The PDK used here is ASAP7 with modified .lib files: the timing, capacitance and power values were changed, while the .lef, .gds and wire RC files are unchanged. All results below are for the modified .lib, and differ from what the original PDK gives.

<file path="config.mk">
export PLATFORM = asap7
export DESIGN_NAME = fp16_normalizer
export DESIGN_NICKNAME = d
export VERILOG_FILES = /design/src/rtl/fp16_normalizer.sv
export SDC_FILE = /design/constraint.sdc
export NUM_CORES = 1
export LEC_CHECK = 0
export BUFFER_PORTS_ARGS = -buffer_cell BUFx2_ASAP7_75t_R
export CAP_MARGIN = 10
export CORE_ASPECT_RATIO = 0.8
export CORE_MARGIN = 1.2
export CORE_UTILIZATION = 52
export CORNER = TC
export DETAILED_ROUTE_END_ITERATION = 7
export PLACE_DENSITY = 0.75
export SLEW_MARGIN = 40
export SYNTH_ARGS = -nofsm -noshare
export SYNTH_HDL_FRONTEND = slang
export SYNTH_SLANG_ARGS = --single-unit
export TC_NLDM_LIB_FILES = /design/modified/asap7sc7p5t_AO_RVT_TT_nldm_211120.lib /design/modified/asap7sc7p5t_INVBUF_RVT_TT_nldm_220122.lib /design/modified/asap7sc7p5t_OA_RVT_TT_nldm_211120.lib /design/modified/asap7sc7p5t_SIMPLE_RVT_TT_nldm_211120.lib /design/modified/asap7sc7p5t_SEQ_RVT_TT_nldm_220123.lib
</file>
<file path="constraint.sdc">
# times in ps, capacitances in fF
create_clock -name clk -period 300 [get_ports clk]
set_clock_uncertainty 20 [all_clocks]
set_input_delay 45 -clock clk [delete_from_list [all_inputs] [get_ports clk]]
set_output_delay 45 -clock clk [all_outputs]
set_load 2 [all_outputs]
</file>
<file path="src/rtl/fp16_normalizer.sv">
// fp16_normalizer: post-add normalize and pack to binary16; define FP16_NORM_ROUND_EN to round-half-even on carry shift
module fp16_normalizer #(
  parameter int EXP_W = 5,
  parameter int MAN_W = 10
) (
  input  logic                   clk,
  input  logic                   rst_n,
  input  logic                   in_valid,
  output logic                   in_ready,
  input  logic                   in_sign,
  input  logic [EXP_W-1:0]       in_exp,
  input  logic [MAN_W+1:0]       in_mant,
  output logic                   out_valid,
  input  logic                   out_ready,
  output logic [EXP_W+MAN_W:0]   result,
  output logic                   flag_zero,
  output logic                   flag_ovf,
  output logic                   flag_unf
);
  typedef enum logic [1:0] {IDLE, NORM, DONE} state_t;
  localparam logic [EXP_W:0] EMAX = {1'b0, {EXP_W{1'b1}}};
  localparam logic [EXP_W:0] EONE = (EXP_W+1)'(1);
  state_t                 state_q, state_d;
  logic                   s_q, s_d;
  logic [EXP_W:0]         e_q, e_d, e_inc;
  logic [MAN_W+1:0]       m_q, m_d;
  logic [EXP_W+MAN_W:0]   result_q, result_d;
  logic                   zero_q, zero_d, ovf_q, ovf_d, unf_q, unf_d, valid_q, valid_d;
  assign in_ready  = state_q == IDLE;
  assign out_valid = valid_q;
  assign result    = result_q;
  assign flag_zero = zero_q;
  assign flag_ovf  = ovf_q;
  assign flag_unf  = unf_q;
  assign e_inc     = e_q + EONE;
  // one normalization step per cycle, results registered on entry to DONE
  always_comb begin
    state_d  = state_q;
    s_d      = s_q;
    e_d      = e_q;
    m_d      = m_q;
    result_d = result_q;
    zero_d   = zero_q;
    ovf_d    = ovf_q;
    unf_d    = unf_q;
    valid_d  = valid_q;
    case (state_q)
      IDLE: if (in_valid) begin
        s_d     = in_sign;
        e_d     = {1'b0, in_exp};
        m_d     = in_mant;
        state_d = NORM;
      end
      NORM: begin
        if (m_q == '0) begin
          result_d = {s_q, {(EXP_W+MAN_W){1'b0}}};
          zero_d   = 1'b1;
          valid_d  = 1'b1;
          state_d  = DONE;
        end else if (m_q[MAN_W+1]) begin
`ifdef FP16_NORM_ROUND_EN
          m_d = (m_q >> 1) + {{(MAN_W+1){1'b0}}, m_q[1] & m_q[0]};
`else
          m_d = m_q >> 1;
`endif
          e_d = e_inc;
          if (e_inc >= EMAX) begin
            result_d = {s_q, {EXP_W{1'b1}}, {MAN_W{1'b0}}};
            ovf_d    = 1'b1;
            valid_d  = 1'b1;
            state_d  = DONE;
          end
        end else if (m_q[MAN_W]) begin
          result_d = {s_q, e_q[EXP_W-1:0], m_q[MAN_W-1:0]};
          valid_d  = 1'b1;
          state_d  = DONE;
        end else if (e_q <= EONE) begin
          result_d = {s_q, {(EXP_W+MAN_W){1'b0}}};
          unf_d    = 1'b1;
          valid_d  = 1'b1;
          state_d  = DONE;
        end else begin
          m_d = m_q << 1;
          e_d = e_q - EONE;
        end
      end
      DONE: if (out_ready) begin
        valid_d = 1'b0;
        zero_d  = 1'b0;
        ovf_d   = 1'b0;
        unf_d   = 1'b0;
        state_d = IDLE;
      end
      default: state_d = IDLE;
    endcase
  end
  // state and datapath registers, cleared asynchronously so reset aborts any operand
  always_ff @(posedge clk or negedge rst_n) begin
    if (!rst_n) begin
      state_q  <= IDLE;
      s_q      <= 1'b0;
      e_q      <= '0;
      m_q      <= '0;
      result_q <= '0;
      zero_q   <= 1'b0;
      ovf_q    <= 1'b0;
      unf_q    <= 1'b0;
      valid_q  <= 1'b0;
    end else begin
      state_q  <= state_d;
      s_q      <= s_d;
      e_q      <= e_d;
      m_q      <= m_d;
      result_q <= result_d;
      zero_q   <= zero_d;
      ovf_q    <= ovf_d;
      unf_q    <= unf_d;
      valid_q  <= valid_d;
    end
  end
endmodule

</file>
<file path="asap7_excerpts/config.mk">
# From asap7/config.mk (excerpt)
# A value set with ?= is a default, which the design's own settings replace.
export DONT_USE_CELLS          = *x1p*_ASAP7* *xp*_ASAP7*
export DONT_USE_CELLS          += SDF* ICG*
export IO_PLACER_H             ?= M4
export IO_PLACER_V             ?= M5
export PLACE_DENSITY ?= 0.60
export MIN_ROUTING_LAYER       ?= M2
export MIN_CLK_ROUTING_LAYER   ?= M4
export MAX_ROUTING_LAYER       ?= M7
</file>
<file path="asap7_excerpts/tech.lef">
# From asap7/lef/asap7_tech_1x_201209.lef (excerpt)
LAYER M1
  TYPE ROUTING ;
  DIRECTION VERTICAL ;
  PITCH 0.036 ;
  WIDTH 0.018 ;
END M1
LAYER M2
  TYPE ROUTING ;
  DIRECTION HORIZONTAL ;
  WIDTH 0.018 ;
  PITCH 0.045 0.036 ;
END M2
LAYER M3
  TYPE ROUTING ;
  DIRECTION VERTICAL ;
  PITCH 0.036 ;
  WIDTH 0.018 ;
END M3
LAYER M4
  TYPE ROUTING ;
  DIRECTION HORIZONTAL ;
  PITCH 0.048 ;
  WIDTH 0.024 ;
END M4
LAYER M5
  TYPE ROUTING ;
  DIRECTION VERTICAL ;
  PITCH 0.048 ;
  WIDTH 0.024 ;
END M5
LAYER M6
  TYPE ROUTING ;
  DIRECTION HORIZONTAL ;
  PITCH 0.064 ;
  WIDTH 0.032 ;
END M6
LAYER M7
  TYPE ROUTING ;
  DIRECTION VERTICAL ;
  PITCH 0.064 ;
  WIDTH 0.032 ;
  TYPE ROUTING ;
  DIRECTION VERTICAL ;
END M7
# From asap7/lef/asap7sc7p5t_28_R_1x_220121a.lef (excerpt)
SITE asap7sc7p5t
  CLASS CORE ;
  SIZE 0.054 BY 0.270 ;
END asap7sc7p5t
</file>
<file path="asap7_excerpts/setRC.tcl">
# From asap7/setRC.tcl (excerpt)
# kohm/um and fF/um, for estimates until the routed wires are extracted.
set_layer_rc -layer M2 -resistance 4.62311E-02 -capacitance 1.84542E-01
set_layer_rc -layer M3 -resistance 3.63251E-02 -capacitance 1.53955E-01
set_layer_rc -layer M4 -resistance 2.03083E-02 -capacitance 1.89434E-01
set_layer_rc -layer M5 -resistance 1.93005E-02 -capacitance 1.71593E-01
set_layer_rc -layer M6 -resistance 1.18619E-02 -capacitance 1.76146E-01
set_layer_rc -layer M7 -resistance 1.25311E-02 -capacitance 1.47030E-01
set_wire_rc -signal -resistance 3.23151E-02 -capacitance 1.73323E-01
set_wire_rc -clock -resistance 5.13971E-02 -capacitance 1.44549E-01
</file>
<file path="asap7_excerpts/modified/cells.lib">
/* modified .lib: these are not the original PDK's values */
/* An excerpt, not the whole library; the values are the modified ones that the flow read. Cells:
   for some kinds of gate, the type with the most total area after synthesis of run 1. It also
   covers part of the worst setup path after layout of run 1. Delay tables are given for some arcs
   of that path, cut to the rows and columns near its slews and loads. Of an arc's conditions, only
   those that set its delay on the path are kept. The other tables are samples, cut to their first
   index points. All files have the units and conditions of the first. Other cells, attributes and
   tables are omitted. */
/* /design/modified/asap7sc7p5t_AO_RVT_TT_nldm_211120.lib (modified) */
library (asap7sc7p5t_AO_RVT_TT_nldm_211120) {
  delay_model : table_lookup;
  capacitive_load_unit (1,ff);
  leakage_power_unit : "1pW";
  time_unit : "1ps";
  voltage_unit : "1V";
  nom_voltage : 0.7;
  lu_table_template (delay_template_7x7_x1) {
    variable_1 : input_net_transition;
    variable_2 : total_output_net_capacitance;
  }
  power_lut_template (power_template_7x7_x1) {
    variable_1 : input_transition_time;
    variable_2 : total_output_net_capacitance;
  }
  cell (AOI211x1_ASAP7_75t_R) {
    area : 0.17496;
    pin (Y) {
      direction : output;
      function : "(!A1 * !B * !C) + (!A2 * !B * !C)";
      timing () {
        related_pin : "A2";
        timing_sense : negative_unate;
        timing_type : combinational;
        cell_fall (delay_template_7x7_x1) {
          index_1 ("5, 10, 20, 40");
          index_2 ("2.88, 5.76, 11.52");
          values ( \
            "26.8718, 43.0448, 75.1873", \
            "28.3864, 44.5856, 76.7256", \
            "31.5293, 47.5952, 79.8583", \
            "38.0265, 54.3035, 86.2993" \
          );
        }
      }
    }
    pin (A1) {
      direction : input;
      capacitance : 0.763857;
    }
    pin (A2) {
      direction : input;
      capacitance : 0.841704;
    }
    pin (B) {
      direction : input;
      capacitance : 0.819025;
    }
    pin (C) {
      direction : input;
      capacitance : 0.896697;
    }
  }
  cell (AOI21x1_ASAP7_75t_R) {
    area : 0.11664;
    leakage_power () {
      value : 112.994;
    }
    pin (Y) {
      direction : output;
      function : "(!A1 * !B) + (!A2 * !B)";
      internal_power () {
        related_pin : "B";
        when : "(!A1 * !A2)";
        rise_power (power_template_7x7_x1) {
          index_1 ("5, 10, 20");
          index_2 ("0.36, 0.72, 1.44");
          values ( \
            "0.385559, 0.391558, 0.398878", \
            "0.376826, 0.384288, 0.391038", \
            "0.376428, 0.376335, 0.378678" \
          );
        }
      }
    }
    pin (A1) {
      direction : input;
      capacitance : 1.03464;
    }
    pin (A2) {
      direction : input;
      capacitance : 0.895859;
    }
    pin (B) {
      direction : input;
      capacitance : 1.05496;
    }
  }
}
/* /design/modified/asap7sc7p5t_INVBUF_RVT_TT_nldm_220122.lib (modified) */
library (asap7sc7p5t_INVBUF_RVT_TT_nldm_211120) {
  lu_table_template (delay_template_7x7_x1) {
    variable_1 : input_net_transition;
    variable_2 : total_output_net_capacitance;
  }
  cell (BUFx2_ASAP7_75t_R) {
    area : 0.0729;
    leakage_power () {
      value : 173.261;
    }
    pin (Y) {
      direction : output;
      function : "A";
    }
    pin (A) {
      direction : input;
      capacitance : 0.544965;
    }
  }
  cell (BUFx3_ASAP7_75t_R) {
    area : 0.08748;
    pin (Y) {
      direction : output;
      function : "A";
      timing () {
        related_pin : "A";
        timing_sense : positive_unate;
        timing_type : combinational;
        cell_fall (delay_template_7x7_x1) {
          index_1 ("80, 160, 320");
          index_2 ("1.44, 2.88");
          values ( \
            "39.3781, 42.0591", \
            "51.9198, 54.9702", \
            "68.9029, 72.4266" \
          );
        }
      }
    }
    pin (A) {
      direction : input;
      capacitance : 0.642182;
    }
  }
  cell (INVx1_ASAP7_75t_R) {
    area : 0.04374;
    leakage_power () {
      value : 59.3442;
    }
    pin (Y) {
      direction : output;
      function : "!A";
      timing () {
        related_pin : "A";
        timing_sense : negative_unate;
        timing_type : combinational;
        cell_rise (delay_template_7x7_x1) {
          index_1 ("5, 10, 20");
          index_2 ("0.72, 1.44, 2.88");
          values ( \
            "6.76901, 9.64443, 15.264", \
            "8.52537, 11.3836, 16.9666", \
            "11.3613, 14.9632, 20.7413" \
          );
        }
      }
    }
    pin (A) {
      direction : input;
      capacitance : 0.533138;
    }
  }
}
/* /design/modified/asap7sc7p5t_OA_RVT_TT_nldm_211120.lib (modified) */
library (asap7sc7p5t_OA_RVT_TT_nldm_211120) {
  lu_table_template (delay_template_7x7_x1) {
    variable_1 : input_net_transition;
    variable_2 : total_output_net_capacitance;
  }
  power_lut_template (power_template_7x7_x1) {
    variable_1 : input_transition_time;
    variable_2 : total_output_net_capacitance;
  }
  cell (OA211x2_ASAP7_75t_R) {
    area : 0.11664;
    leakage_power () {
      value : 263.02;
    }
    pin (Y) {
      direction : output;
      function : "(A1 * B * C) + (A2 * B * C)";
      internal_power () {
        related_pin : "C";
        when : "(!A1 * A2 * B)";
        rise_power (power_template_7x7_x1) {
          index_1 ("5, 10, 20");
          index_2 ("1.44, 2.88");
          values ( \
            "0.215292, 0.222364", \
            "0.213037, 0.220268", \
            "0.211431, 0.218108" \
          );
        }
      }
    }
    pin (A1) {
      direction : input;
      capacitance : 0.375831;
    }
    pin (A2) {
      direction : input;
      capacitance : 0.398019;
    }
    pin (B) {
      direction : input;
      capacitance : 0.303235;
    }
    pin (C) {
      direction : input;
      capacitance : 0.31143;
    }
  }
  cell (OA21x2_ASAP7_75t_R) {
    area : 0.10206;
    pin (Y) {
      direction : output;
      function : "(A1 * B) + (A2 * B)";
      timing () {
        related_pin : "B";
        timing_sense : positive_unate;
        timing_type : combinational;
        when : "(A1 * !A2)";
        cell_fall (delay_template_7x7_x1) {
          index_1 ("10, 20");
          index_2 ("1.44, 2.88, 5.76");
          values ( \
            "13.0971, 15.1865, 18.7934", \
            "15.6152, 17.7047, 21.3256" \
          );
        }
      }
    }
    pin (A1) {
      direction : input;
      capacitance : 0.427107;
    }
    pin (A2) {
      direction : input;
      capacitance : 0.450366;
    }
    pin (B) {
      direction : input;
      capacitance : 0.440944;
    }
  }
}
/* /design/modified/asap7sc7p5t_SIMPLE_RVT_TT_nldm_211120.lib (modified) */
library (asap7sc7p5t_SIMPLE_RVT_TT_nldm_211120) {
  lu_table_template (delay_template_7x7_x1) {
    variable_1 : input_net_transition;
    variable_2 : total_output_net_capacitance;
  }
  cell (AND3x1_ASAP7_75t_R) {
    area : 0.08748;
    leakage_power () {
      value : 96.7296;
    }
    pin (Y) {
      direction : output;
      function : "(A * B * C)";
    }
    pin (A) {
      direction : input;
      capacitance : 0.465906;
    }
    pin (B) {
      direction : input;
      capacitance : 0.436882;
    }
    pin (C) {
      direction : input;
      capacitance : 0.436309;
    }
  }
  cell (AND5x1_ASAP7_75t_R) {
    area : 0.11664;
    pin (Y) {
      direction : output;
      function : "(A * B * C * D * E)";
      timing () {
        related_pin : "B";
        timing_sense : positive_unate;
        timing_type : combinational;
        cell_rise (delay_template_7x7_x1) {
          index_1 ("20, 40, 80");
          index_2 ("5.76, 11.52");
          values ( \
            "73.2738, 101.748", \
            "78.6417, 107.133", \
            "87.5466, 116.303" \
          );
        }
      }
    }
    pin (A) {
      direction : input;
      capacitance : 0.407209;
    }
    pin (B) {
      direction : input;
      capacitance : 0.369453;
    }
    pin (C) {
      direction : input;
      capacitance : 0.36872;
    }
    pin (D) {
      direction : input;
      capacitance : 0.369857;
    }
    pin (E) {
      direction : input;
      capacitance : 0.398969;
    }
  }
  cell (NAND2x1_ASAP7_75t_R) {
    area : 0.08748;
    leakage_power () {
      value : 82.112;
    }
    pin (Y) {
      direction : output;
      function : "(!A) + (!B)";
      timing () {
        related_pin : "A";
        timing_sense : negative_unate;
        timing_type : combinational;
        cell_rise (delay_template_7x7_x1) {
          index_1 ("5, 10, 20");
          index_2 ("0.72, 1.44");
          values ( \
            "12.245, 15.7427", \
            "14.2691, 17.8817", \
            "18.5858, 22.1303" \
          );
        }
      }
    }
    pin (A) {
      direction : input;
      capacitance : 0.950576;
    }
    pin (B) {
      direction : input;
      capacitance : 0.950718;
    }
  }
  cell (NOR2x1_ASAP7_75t_R) {
    area : 0.08748;
    leakage_power () {
      value : 105.04;
    }
    pin (Y) {
      direction : output;
      function : "(!A * !B)";
      timing () {
        related_pin : "A";
        timing_sense : negative_unate;
        timing_type : combinational;
        cell_rise (delay_template_7x7_x1) {
          index_1 ("5, 10");
          index_2 ("0.72, 1.44");
          values ( \
            "11.3953, 14.84", \
            "13.2414, 16.7134" \
          );
        }
      }
    }
    pin (A) {
      direction : input;
      capacitance : 0.931265;
    }
    pin (B) {
      direction : input;
      capacitance : 0.945977;
    }
  }
  cell (OR2x2_ASAP7_75t_R) {
    area : 0.08748;
    pin (Y) {
      direction : output;
      function : "(A) + (B)";
      timing () {
        related_pin : "B";
        timing_sense : positive_unate;
        timing_type : combinational;
        cell_rise (delay_template_7x7_x1) {
          index_1 ("40, 80, 160");
          index_2 ("1.44, 2.88");
          values ( \
            "34.4933, 38.6527", \
            "43.7256, 48.0441", \
            "56.1647, 60.8073" \
          );
        }
      }
    }
    pin (A) {
      direction : input;
      capacitance : 0.390172;
    }
    pin (B) {
      direction : input;
      capacitance : 0.400988;
    }
  }
  cell (OR4x1_ASAP7_75t_R) {
    area : 0.10206;
    leakage_power () {
      value : 151.006;
    }
    pin (Y) {
      direction : output;
      function : "(A) + (B) + (C) + (D)";
    }
    pin (A) {
      direction : input;
      capacitance : 0.459055;
    }
    pin (B) {
      direction : input;
      capacitance : 0.424928;
    }
    pin (C) {
      direction : input;
      capacitance : 0.421788;
    }
    pin (D) {
      direction : input;
      capacitance : 0.436769;
    }
  }
  cell (TIEHIx1_ASAP7_75t_R) {
    area : 0.04374;
    leakage_power () {
      value : 0.859296;
    }
    pin (H) {
      direction : output;
      function : "1";
    }
  }
  cell (XNOR2x2_ASAP7_75t_R) {
    area : 0.16038;
    leakage_power () {
      value : 269.652;
    }
    pin (Y) {
      direction : output;
      function : "(A * B) + (!A * !B)";
      timing () {
        related_pin : "A";
        timing_sense : positive_unate;
        timing_type : combinational;
        when : "B";
        cell_rise (delay_template_7x7_x1) {
          index_1 ("5, 10");
          index_2 ("1.44, 2.88");
          values ( \
            "20.3331, 23.7646", \
            "21.4052, 24.8363" \
          );
        }
      }
    }
    pin (A) {
      direction : input;
      capacitance : 0.894843;
    }
    pin (B) {
      direction : input;
      capacitance : 0.86512;
    }
  }
}
/* /design/modified/asap7sc7p5t_SEQ_RVT_TT_nldm_220123.lib (modified) */
library (asap7sc7p5t_SEQ_RVT_TT_nldm_220123) {
  lu_table_template (delay_template_7x7) {
    variable_1 : input_net_transition;
    variable_2 : total_output_net_capacitance;
  }
  power_lut_template (passive_power_template_7x1) {
    variable_1 : input_transition_time;
  }
  cell (DFFASRHQNx1_ASAP7_75t_R) {
    area : 0.37908;
    leakage_power () {
      value : 291.441;
    }
    pin (QN) {
      direction : output;
      function : "IQN";
      timing () {
        related_pin : "CLK";
        timing_sense : non_unate;
        timing_type : rising_edge;
        cell_rise (delay_template_7x7) {
          index_1 ("20, 40");
          index_2 ("1.44, 2.88");
          values ( \
            "39.4037, 44.8601", \
            "42.9642, 48.4275" \
          );
        }
      }
    }
    pin (CLK) {
      direction : input;
      capacitance : 0.342545;
      internal_power () {
        when : "(!D * !RESETN * !SETN * !QN)";
        rise_power (passive_power_template_7x1) {
          index_1 ("5, 10, 20");
          values ( \
            "0.38717, 0.382957, 0.375881" \
          );
        }
      }
    }
    pin (D) {
      direction : input;
      capacitance : 0.415642;
    }
    pin (RESETN) {
      direction : input;
      capacitance : 0.547445;
    }
    pin (SETN) {
      direction : input;
      capacitance : 0.798793;
    }
    ff (IQN,IQNN) {
      clear : "!SETN";
      clocked_on : "CLK";
      next_state : "!D";
      preset : "!RESETN";
    }
  }
}
</file>
Results with the modified .lib:
# The excerpt's cells in the synthesized netlist of run 1
[synth_cells_by_type] lib_cell="DFFASRHQNx1" count=41 total_area_um2=15.542
[synth_cells_by_type] lib_cell="AOI21x1" count=29 total_area_um2=3.383
[synth_cells_by_type] lib_cell="OA211x2" count=23 total_area_um2=2.683
[synth_cells_by_type] lib_cell="OA21x2" count=21 total_area_um2=2.143
[synth_cells_by_type] lib_cell="INVx1" count=39 total_area_um2=1.706
[synth_cells_by_type] lib_cell="OR4x1" count=14 total_area_um2=1.429
[synth_cells_by_type] lib_cell="BUFx2" count=15 total_area_um2=1.094
[synth_cells_by_type] lib_cell="NAND2x1" count=10 total_area_um2=0.875
[synth_cells_by_type] lib_cell="AND3x1" count=8 total_area_um2=0.700
[synth_cells_by_type] lib_cell="OR2x2" count=4 total_area_um2=0.350
[synth_cells_by_type] lib_cell="XNOR2x2" count=2 total_area_um2=0.321
[synth_cells_by_type] lib_cell="NOR2x1" count=3 total_area_um2=0.262
[synth_cells_by_type] lib_cell="AOI211x1" count=1 total_area_um2=0.175
[synth_cells_by_type] lib_cell="AND5x1" count=1 total_area_um2=0.117
[synth_cells_by_type] lib_cell="BUFx3" count=1 total_area_um2=0.087
[synth_cells_by_type] lib_cell="TIEHIx1" count=1 total_area_um2=0.044
[synth_cells_by_type] lib_cell="other types (11)" count=39 total_area_um2=4.301
[synth_cells_by_type] lib_cell="all cells" count=252 total_area_um2=35.211

# Slew, load and delay along the final worst setup path of run 1
# Extracted parasitics: loads include the wires, and delays are computed at the effective capacitance, not at the whole load.
[layout_launch] path_type="reg2reg" launch_clock_arrival_ps=52.5
[layout_arcs] lib_cell="DFFASRHQNx1" pins="CLK->QN" edges="rise->rise" wire_delay_in_ps=0.0 in_slew_ps=27.8 output_load_fF=2.37 arc_delay_ps=44.3 t_out_ps=96.7
[layout_arcs] lib_cell="AND5x1" pins="B->Y" edges="rise->rise" wire_delay_in_ps=0.2 in_slew_ps=22.6 output_load_fF=3.48 arc_delay_ps=62.6 t_out_ps=159.5
[layout_arcs] lib_cell="OR2x2" pins="B->Y" edges="rise->rise" wire_delay_in_ps=0.3 in_slew_ps=48.7 output_load_fF=1.87 arc_delay_ps=37.7 t_out_ps=197.5
[layout_arcs] lib_cell="AOI211x1" pins="A2->Y" edges="rise->fall" wire_delay_in_ps=0.2 in_slew_ps=16.9 output_load_fF=6.35 arc_delay_ps=49.2 t_out_ps=247.0
[layout_arcs] lib_cell="BUFx3" pins="A->Y" edges="fall->fall" wire_delay_in_ps=0.6 in_slew_ps=91.0 output_load_fF=2.84 arc_delay_ps=43.7 t_out_ps=291.2
[layout_arcs] lib_cell="OA21x2" pins="B->Y" edges="fall->fall" wire_delay_in_ps=0.2 in_slew_ps=15.3 output_load_fF=0.84 arc_delay_ps=13.5 t_out_ps=304.9
[layout_arcs] lib_cell="OAI22x1" pins="B1->Y" edges="fall->rise" wire_delay_in_ps=0.1 in_slew_ps=6.5 output_load_fF=0.48 arc_delay_ps=8.1 t_out_ps=313.1
[layout_capture] arrival_time_ps=313.1 t_required_ps=323.6 slack_ps=10.5

Results with the modified .lib:
==> results.rst, run 1 <==
.. list-table::
   :header-rows: 1

   * - Metric
     - Value
   * - Final Util
     - 0.662
   * - Post-detailed-placement half-perimeter wirelength
     - 536 µm
   * - H-Tree Depth
     - 2
   * - Layout Nets
     - 366
   * - Synth area leaders
     - DFFASRHQNx1 (44%), AOI21x1 (9.6%), OA211x2 (7.6%)
   * - Setup Crit Path Kind
     - reg -> reg
   * - Routability Congestion
     - 0.579
   * - Buffer type at the clock tree root
     - BUFx2
   * - Routed wl M3
     - 295 µm
   * - Arrival time of the worst setup path
     - 313 ps
   * - Layout Area Growth over Synthesis
     - 20.4%
   * - Post-route antenna net violation count
     - 0
   * - Number of clock sinks seen by CTS
     - 41
   * - Core Box Area
     - 64.1 µm²
   * - Final Instance Count excl. Fillers
     - 396
   * - Worst-Skew Late Latency
     - 55 ps
   * - Total count of hold-check failures in the final report
     - 0
   * - CP startpoint kind
     - flip-flop
   * - Post-layout min period
     - 290 ps
   * - Proportion of register bits with asynchronous set or reset after synthesis
     - 1.00
   * - Highest Clock Rate
     - 3450 MHz
   * - Std cell rows
     - 26
   * - Number of top-level pins
     - 43
   * - Total of cells resized after clock tree synthesis
     - 0
   * - Worst Setup Slack, final
     - 10.5 ps
   * - Total number of vias
     - 2662
   * - Die area
     - 113 µm²
   * - Die X
     - 11.6 µm
   * - WL/cell
     - 1.76 µm
   * - Global router's overall resource usage
     - 0.0748
   * - Via count of the first global-routing pass
     - 2326
   * - DIE HEIGHT
     - 9.76 µm
   * - Setup violation total in the final timing report
     - 0
   * - Result of the run
     - complete, no violations
   * - First-pass GRT wire length
     - 1120 µm
   * - Worst Path Max Fanout
     - 12
   * - TritonCTS clock tree
     - done
   * - Classification of the worst-slack hold path
     - in -> reg
   * - Overflow left after global routing
     - 0
   * - Most instantiated library cell after synthesis
     - DFFASRHQNx1
   * - Post-Route WL
     - 696 µm
   * - Count of final max-slew check failures
     - 0
   * - Clock slew seen by the registers of the worst setup and hold paths
     - 30 ps
   * - Worst slew slack as a fraction of its limit
     - 0.521
   * - DRC marker count from the first detailed-route iteration
     - 100
   * - Worst supply voltage drop on vdd
     - 0.00673 V
   * - Number of standard cells after synthesis
     - 252
   * - Max Cap Violations
     - 0
   * - Unrepaired setup endpoints after global routing
     - false
   * - Seq cells post-synth
     - 41
   * - Share of the yosys chip area belonging to registers
     - 0.441
   * - Top cells by instance count after synthesis
     - DFFASRHQNx1 (41), INVx1 (39), AOI21x1 (29), OA211x2 (23), OA21x2 (21)
   * - Yosys warnings
     - 1
   * - Vias per cell
     - 6.72
   * - Power per unit of standard cell area
     - 28700 nW/µm²
   * - Number of unique standard cell types used by synthesis
     - 27
   * - LEAKAGE
     - 34.7 nW
   * - Ratio of cells with drive above 1 in the final layout
     - 0.358
   * - Number of instances in the placed design
     - 386
   * - Predominant post-synthesis flop cell
     - DFFASRHQNx1
   * - Clk buf depth
     - 2
   * - Final-layout setup total negative slack
     - 0 ps
   * - Setup bufs post-CTS
     - 0
   * - Wire length on M2
     - 287 µm
   * - Pre-antenna DRT Iters
     - 3
   * - Worst EP required
     - 324 ps
   * - M4 wire length
     - 93 µm
   * - Antenna diodes
     - 0
   * - Starting density of the core
     - 0.550
   * - Worst Setup End Kind
     - flip-flop
   * - Mean cell area of the mapped netlist
     - 0.140 µm²
   * - Share of Yosys cell area claimed by the top area cell type
     - 0.441
   * - Cts bufs inserted
     - 5
   * - Hold Buf Count CTS
     - 2
   * - Final critical-path share of the clock period
     - 0.965
   * - Top cell type by total area after synthesis
     - DFFASRHQNx1
   * - Number of port buffers
     - 42
   * - Place WS
     - 13.9 ps
   * - Transition time at the pin with the least slew margin
     - 153 ps
   * - Remaining routing DRC violations
     - 0
   * - Pin count of the biggest net entering global routing
     - 42
   * - Netlist Area Pre-Place
     - 35.2 µm²
[stage by stage]
step / total power, mW / hold slack (ps) / area, µm²
floorplan: 0.997 / 11.5 / 37.0
global placement: 1.14 / 14.7 / 41.6
detailed placement: 1.14 / 15.7 / 41.6
CTS: 1.22 / 0.739 / 42.3
global route: 1.26 / 0.929 / 42.4
finish: 1.22 / 2.30 / 42.4
[cell usage in the layout, fill, tap and decap left out]
cell	Yosys	layout
TIEHIx1	1	41
AO211x2	1	1
OR2x2	4	4
INVx1	39	40
NAND2x1	10	10
BUFx5	0	1
NAND2x2	1	1
NAND3x1	2	2
AO32x1	2	2
DFFASRHQNx1	41	41
OR3x1	9	9
AOI21x1	29	29
NOR2x1	3	3
OA21x2	21	21
AOI211x1	1	1
AND2x2	2	2
AO21x1	7	7
AND4x1	5	5
BUFx3	1	18
OR4x1	14	14
XNOR2x2	2	2
BUFx2	15	50
AND3x1	8	8
OAI22x1	2	2
OA211x2	23	23
OAI21x1	6	6
AND5x1	1	1
[sequential cells by signal, indices dropped and copies added (netlist names)]
register and flops:
m_q 12, e_q 6, out_valid 1, flag_unf 1, flag_ovf 1, flag_zero 1
result 16, s_q 1, state_q 2
[critical path, stage by stage (launching register included)]
cell,delay [ps]
DFFASRHQNx1,44
AND5x1,63
OR2x2,38
AOI211x1,49
BUFx3,44
OA21x2,14
OAI22x1,8
[power by group]
group | leakage, nW | internal [mW] | switching (mW)
Combinational | 26.8 | 0.381 | 0.282
Clock | 0.658 | 0.0412 | 0.0395
Sequential | 7.33 | 0.404 | 0.0686
[kinds of logic after synthesis]
kind of cell	Yosys count	share of synthesized area
compound gates	92	0.297
xor+xnor	2	0.00911
buf+inv	57	0.0903
flops	41	0.441
other cells	1	0.00124
simple gates	59	0.161
[final timing paths]
| check | from | to | slack [ps] | depth (start not counted) |
|---|---|---|---|---|
| min in group asynchronous | rst_n | result[13]$_DFFE_PN0P_ | 7 | 1 |
| worst min register to register | flag_unf$_DFFE_PN0P_ | flag_unf$_DFFE_PN0P_ | 14 | 1 |
| max in group asynchronous | rst_n | e_q[0]$_DFFE_PN0P_ | 219 | 1 |
| worst max register to register | e_q[2]$_DFFE_PN0P_ | e_q[4]$_DFFE_PN0P_ | 10 | 6 |
| worst min-delay path | out_ready | state_q[1]$_DFFE_PN0P_ | 2 | 3 |
| worst max-delay path | e_q[2]$_DFFE_PN0P_ | e_q[4]$_DFFE_PN0P_ | 10 | 6 |
[routing by layer]
metal  track usage  part of all wire  vias to the layer above
M7               0                 0                        -
M6               0                 0                        0
M5          0.0212             0.029                        0
M4          0.0268              0.13                       22
M3           0.123              0.42                      178
M2           0.199              0.41                     1440
M1               -                 -                     1022
[area by class of cell]
class,count,area (µm²)
multi-input combinational,153,16.4
fill,373,21.7
sequential,41,15.5
clock inverter,1,0.0437
clock buffer,6,0.481
timing repair buffer,63,4.86
tie,41,1.79
inverter,39,1.71
tap,52,1.52
(Power assumes the default switching activity.)
==> run 2: changes to the inputs <==
Settings changed: CORE_MARGIN 1.2 to 0.75, REMOVE_ABC_BUFFERS from default to 1.
Results with the modified .lib:
==> results.rst, run 2 (synthesized netlist as in run 1, its figures left out) <==
.. list-table::
   :header-rows: 1

   * - Metric
     - Value
   * - Max Cap Violations
     - 0
   * - Setup slack, reg-to-reg
     - 11 ps
   * - Worst supply voltage drop on vdd
     - 0.00745 V
   * - Placed instance area
     - 41.3 µm²
   * - M4 wire length
     - 90 µm
   * - H-Tree Depth
     - 2
   * - Power per unit of standard cell area
     - 29000 nW/µm²
   * - Pin count of the biggest net entering global routing
     - 42
   * - Total count of hold-check failures in the final report
     - 0
   * - Remaining routing DRC violations
     - 0
   * - Ratio of cells with drive above 1 in the final layout
     - 0.354
   * - Setup violation total in the final timing report
     - 0
   * - Slowest library cell on the worst path
     - OR4x1
   * - Worst Path Max Fanout
     - 18
   * - Layout Area Growth over Synthesis
     - 20.5%
   * - Vias per cell
     - 6.76
   * - Layout Nets
     - 363
   * - Switching component of the power
     - 393 µW
   * - Final critical-path share of the clock period
     - 0.963
   * - Setup bufs post-CTS
     - 0
   * - Result of the run
     - complete, no violations
   * - Starting density of the core
     - 0.526
   * - Highest Clock Rate
     - 3460 MHz
   * - Total of cells resized after clock tree synthesis
     - 0
   * - Number of stages on the worst hold path
     - 3
   * - Setup Crit Path Kind
     - reg -> reg
   * - Worst-Skew Late Latency
     - 56 ps
   * - Pre-antenna DRT Iters
     - 3
   * - Buffer type at the clock tree root
     - BUFx2
   * - Number of top-level pins
     - 43
   * - Internal power component
     - 838 µW
   * - Max FFs per register
     - 16
   * - Fraction of power spent switching nets
     - 0.319
   * - Final-layout setup total negative slack
     - 0 ps
   * - Post-detailed-placement half-perimeter wirelength
     - 510 µm
   * - Delay of the slowest cell on the worst path
     - 63 ps
   * - TritonCTS clock tree
     - done
   * - Most prevalent standard cell on the critical path
     - OR4x1
   * - Number of clock sinks seen by CTS
     - 41
   * - Global router's overall resource usage
     - 0.0953
   * - Die X
     - 10.7 µm
   * - Most common cell after layout, fill and taps aside
     - BUFx2
   * - Cell depth of the worst flop-to-flop path
     - 6
   * - Clock network fraction of design power
     - 0.087
   * - Leading cell types in the layout, fill and taps excluded
     - BUFx2 (52), DFFASRHQNx1 (41), TIEHIx1 (41), INVx1 (40), AOI21x1 (29)
   * - Transition time at the pin with the least slew margin
     - 160 ps
   * - Std cell rows
     - 27
   * - CP startpoint kind
     - flip-flop
   * - Worst Setup End Kind
     - flip-flop
   * - Post-route antenna net violation count
     - 0
   * - Worst slew slack as a fraction of its limit
     - 0.501
   * - Via count of the first global-routing pass
     - 2362
   * - Cts bufs inserted
     - 5
   * - Destination of the worst register-to-register timing path
     - state_q[1]$_DFFE_PN0P_
   * - Hold Buf Count CTS
     - 4
   * - LEAKAGE
     - 34.8 nW
   * - Post-Route WL
     - 687 µm
   * - Comb power frac
     - 0.522
   * - Die area
     - 94.8 µm²
   * - Endpoint with the worst hold slack
     - state_q[1]$_DFFE_PN0P_
   * - CP cell instances
     - OR4x1 > OR4x1 > OA211x2 > NAND2x2 > BUFx6f > NAND2x1
   * - Final Instance Area
     - 42.4 µm²
   * - DIE HEIGHT
     - 8.86 µm
   * - Arrival time of the worst setup path
     - 320 ps
   * - Origin of the critical flop-to-flop path
     - e_q[4]$_DFFE_PN0P_
   * - Count of final max-slew check failures
     - 0
   * - Unrepaired setup endpoints after global routing
     - false
   * - Routability Congestion
     - 0.553
   * - Wire length on M2
     - 260 µm
   * - Clk buf depth
     - 2
   * - Classification of the worst-slack hold path
     - in -> reg
   * - DRC marker count from the first detailed-route iteration
     - 72
   * - Worst EP required
     - 331 ps
   * - Post-layout min period
     - 289 ps
   * - Total chip power
     - 1.23 mW
   * - Startpoint of the tightest hold check path
     - out_ready
   * - Antenna diodes
     - 0
   * - Clock slew seen by the registers of the worst setup and hold paths
     - 31 ps
   * - First-pass GRT wire length
     - 1140 µm
   * - Number of port buffers
     - 42
   * - Final Util
     - 0.634
   * - Total number of vias
     - 2677
   * - WL/cell
     - 1.73 µm
   * - Register share of total power
     - 0.391
   * - Core Box Area
     - 66.9 µm²
   * - Overflow left after global routing
     - 0
   * - Routed wl M3
     - 317 µm
run 2: cell types whose count changed in the layout (fill, tap and decap cells not counted), sizes merged:
cell / delta
BUF: -2
run 2: metrics by stage:
step	hold WS, ps	setup slack [ps]	instances
after floorplan	11.5	9.44	274
after global placement	14.6	15.9	383
after detailed placement	14.4	14.1	383
after CTS	1.73	13.4	395
after global routing	0.848	1.89	396
final	2.37	11.0	396
run 2: how the worst max path moves through the flow:
stage	from	endpoint	slack (ps)	depth (start not counted)
4_1_cts	e_q[4]$_DFFE_PN0P_	state_q[1]$_DFFE_PN0P_	13	6
5_1_grt	e_q[4]$_DFFE_PN0P_	e_q[4]$_DFFE_PN0P_	2	6
6_report	e_q[4]$_DFFE_PN0P_	state_q[1]$_DFFE_PN0P_	11	6
2_1_floorplan	m_q[11]$_DFFE_PN0P_	e_q[0]$_DFFE_PN0P_	9	5
3_5_place_dp	e_q[4]$_DFFE_PN0P_	e_q[4]$_DFFE_PN0P_	14	6
3_3_place_gp	e_q[4]$_DFFE_PN0P_	e_q[4]$_DFFE_PN0P_	16	6
run 2: layout make-up:
cell class	instances	area [µm²]
Clock buffer	7	0.685
Timing Repair Buffer	60	4.62
Inverter	39	1.71
Tie cell	41	1.79
Tap cell	54	1.57
Fill cell	393	24.5
Multi-Input combinational cell	153	16.4
Sequential cell	41	15.5
Clock inverter	1	0.0437
run 2: power by group through the flow:
stage,clock network (mW),logic (mW),registers [mW]
2_1_floorplan,0,0.438,0.494
3_3_place_gp,0,0.632,0.487
3_5_place_dp,0,0.638,0.489
4_1_cts,0.108,0.642,0.481
5_1_grt,0.113,0.672,0.487
6_report,0.107,0.642,0.481
run 2: routing by layer:
metal | GRT usage | share of wire
M7 | 0 | 0
M6 | 0 | 0
M5 | 0.0260 | 0.026
M4 | 0.0234 | 0.13
M3 | 0.166 | 0.46
M2 | 0.254 | 0.38
run 2: worst max-delay path: cells and delay by family, from the launching register on:
kind	cells	cell delay, ps
DFF	1	44
and+or+nand+nor	4	144
buffers and inverters	1	37
AOI/OAI and AO/OA	1	38
==> run 3: changes to the inputs <==
Settings changed: CORE_UTILIZATION 52 to 60, PLACE_DENSITY 0.75 to 0.82.
Clock period 300 ps to 350 ps, I/O delays scaled along.
Results with the modified .lib:
==> results.rst, run 3 (synthesized netlist as in run 1, its figures left out) <==
.. list-table::
   :header-rows: 1

   * - Metric
     - Value
   * - Pin count of the biggest net entering global routing
     - 42
   * - Highest Clock Rate
     - 3150 MHz
   * - M4 wire length
     - 79 µm
   * - Layout filler cell count
     - 334
   * - Layout Nets
     - 356
   * - Global router's overall resource usage
     - 0.105
   * - Arrival time of the worst setup path
     - 349 ps
   * - Post-detailed-placement half-perimeter wirelength
     - 488 µm
   * - DRC marker count from the first detailed-route iteration
     - 105
   * - Total number of vias
     - 2727
   * - Post-layout min period
     - 318 ps
   * - H-Tree Depth
     - 2
   * - Total of cells resized after clock tree synthesis
     - 0
   * - TritonCTS clock tree
     - done
   * - Die X
     - 10.1 µm
   * - Worst EP required
     - 382 ps
   * - Leading cell types in the layout, fill and taps excluded
     - BUFx2 (51), DFFASRHQNx1 (41), TIEHIx1 (41), INVx1 (39), AOI21x1 (29)
   * - Antenna diodes
     - 0
   * - CP startpoint kind
     - flip-flop
   * - Vias per cell
     - 7.08
   * - Cts bufs inserted
     - 5
   * - WL/cell
     - 1.71 µm
   * - Crit path launch
     - e_q[4]$_DFFE_PN0P_
   * - First-pass GRT wire length
     - 1130 µm
   * - Remaining routing DRC violations
     - 0
   * - Classification of the worst-slack hold path
     - in -> reg
   * - Total count of hold-check failures in the final report
     - 0
   * - Routability Congestion
     - 0.547
   * - Most common cell after layout, fill and taps aside
     - BUFx2
   * - Max Cap Violations
     - 0
   * - Overflow left after global routing
     - 0
   * - Number of top-level pins
     - 43
   * - Worst Setup End Kind
     - flip-flop
   * - Die area
     - 84.0 µm²
   * - Buffer type at the clock tree root
     - BUFx2
   * - Std cell rows
     - 25
   * - Pre-antenna DRT Iters
     - 4
   * - Origin of the critical flop-to-flop path
     - e_q[4]$_DFFE_PN0P_
   * - Max FFs per register
     - 16
   * - Setup bufs post-CTS
     - 0
   * - Routed wl M3
     - 305 µm
   * - Via count of the first global-routing pass
     - 2527
   * - Worst Path Max Fanout
     - 18
   * - Transition time at the pin with the least slew margin
     - 150 ps
   * - LEAKAGE
     - 33.2 nW
   * - Post-Route WL
     - 658 µm
   * - Number of port buffers
     - 42
   * - Final-layout setup total negative slack
     - 0 ps
   * - Wire length on M2
     - 250 µm
   * - Result of the run
     - complete, no violations
   * - Power per unit of standard cell area
     - 24000 nW/µm²
   * - Count of final max-slew check failures
     - 0
   * - Final critical-path share of the clock period
     - 0.908
   * - Ratio of cells with drive above 1 in the final layout
     - 0.343
   * - Destination of the worst register-to-register timing path
     - result[4]$_DFFE_PN0P_
   * - Delay of the slowest cell on the worst path
     - 65 ps
   * - Clock slew seen by the registers of the worst setup and hold paths
     - 35 ps
   * - DIE HEIGHT
     - 8.35 µm
   * - Worst setup path endpoint
     - result[4]$_DFFE_PN0P_
   * - Final Util
     - 0.720
   * - Starting density of the core
     - 0.611
   * - Worst supply voltage drop on vdd
     - 0.00518 V
   * - CP cell instances
     - OR4x1 > OR4x1 > OA211x2 > NAND2x2 > AOI21x1
   * - Unrepaired setup endpoints after global routing
     - false
   * - Most prevalent standard cell on the critical path
     - OR4x1
   * - Setup slack, reg-to-reg
     - 32 ps
   * - Setup violation total in the final timing report
     - 0
   * - Slowest library cell on the worst path
     - OR4x1
   * - Core Box Area
     - 57.6 µm²
   * - Setup Crit Path Kind
     - reg -> reg
   * - Worst-Skew Late Latency
     - 57 ps
   * - WHS
     - 5.00 ps
   * - Worst slew slack as a fraction of its limit
     - 0.531
   * - Clk buf depth
     - 2
   * - Post-route antenna net violation count
     - 0
   * - Cell depth of the worst flop-to-flop path
     - 5
   * - Layout Area Growth over Synthesis
     - 17.8%
   * - Number of clock sinks seen by CTS
     - 41
-- run 3: power breakdown --
part,switching (mW),internal [mW]
clock,0.0382,0.0268
sequential,0.0754,0.347
combinational,0.218,0.291
total,0.332,0.664
-- run 3: metal layers --
metal	vias up	part of all wire	GRT usage
M1	1003	-	-
M2	1482	0.38	0.264
M3	209	0.46	0.191
M4	33	0.12	0.0260
M5	0	0.033	0.0370
M6	0	0	0
M7	-	0	0
-- run 3: worst max-delay path: cells and delay by family (launching register included) --
kind            cells  cell delay, ps
flops               1              54
simple gates        3             177
compound gates      2              57
-- run 3: worst min-delay path by stage --
stage                     depth (start not counted)                endpoint            startpoint  slack, ps
after floorplan                                   1    flag_unf$_DFFE_PN0P_  flag_unf$_DFFE_PN0P_         13
after global placement                            1    flag_unf$_DFFE_PN0P_  flag_unf$_DFFE_PN0P_         14
after detailed placement                          1    flag_unf$_DFFE_PN0P_  flag_unf$_DFFE_PN0P_         15
after CTS                                         2     m_q[11]$_DFFE_PN0P_              in_valid          2
after global routing                              3  state_q[1]$_DFFE_PN0P_             out_ready          2
final                                             3  state_q[1]$_DFFE_PN0P_             out_ready          5
-- run 3: metrics by stage --
step	setup WS, ps	total power [mW]	area [µm²]	std cells
3_3_place_gp	46.7	0.929	40.6	373
5_1_grt	22.6	1.03	41.5	385
6_report	32.3	0.996	41.5	385
2_1_floorplan	59.4	0.799	35.5	274
4_1_cts	35.5	0.996	41.4	384
3_5_place_dp	41.1	0.937	40.6	373
-- run 3: layout make-up --
type	count	area (µm²)	area share
inverters	39	1.71	0.0411
well taps	50	1.46	0.0352
flip-flops and latches	41	15.5	0.375
repair buffers	53	3.97	0.0956
clock buffers	5	0.365	0.00879
clock inverters	3	0.190	0.00457
tie cells	41	1.79	0.0432
multi-input cells	153	16.4	0.397
-- run 3: what timing repair did --
action	4_1_cts	5_1_grt
endpoints found under the setup margin	0	0
hold endpoints to repair	3	1
hold buffers	3	1
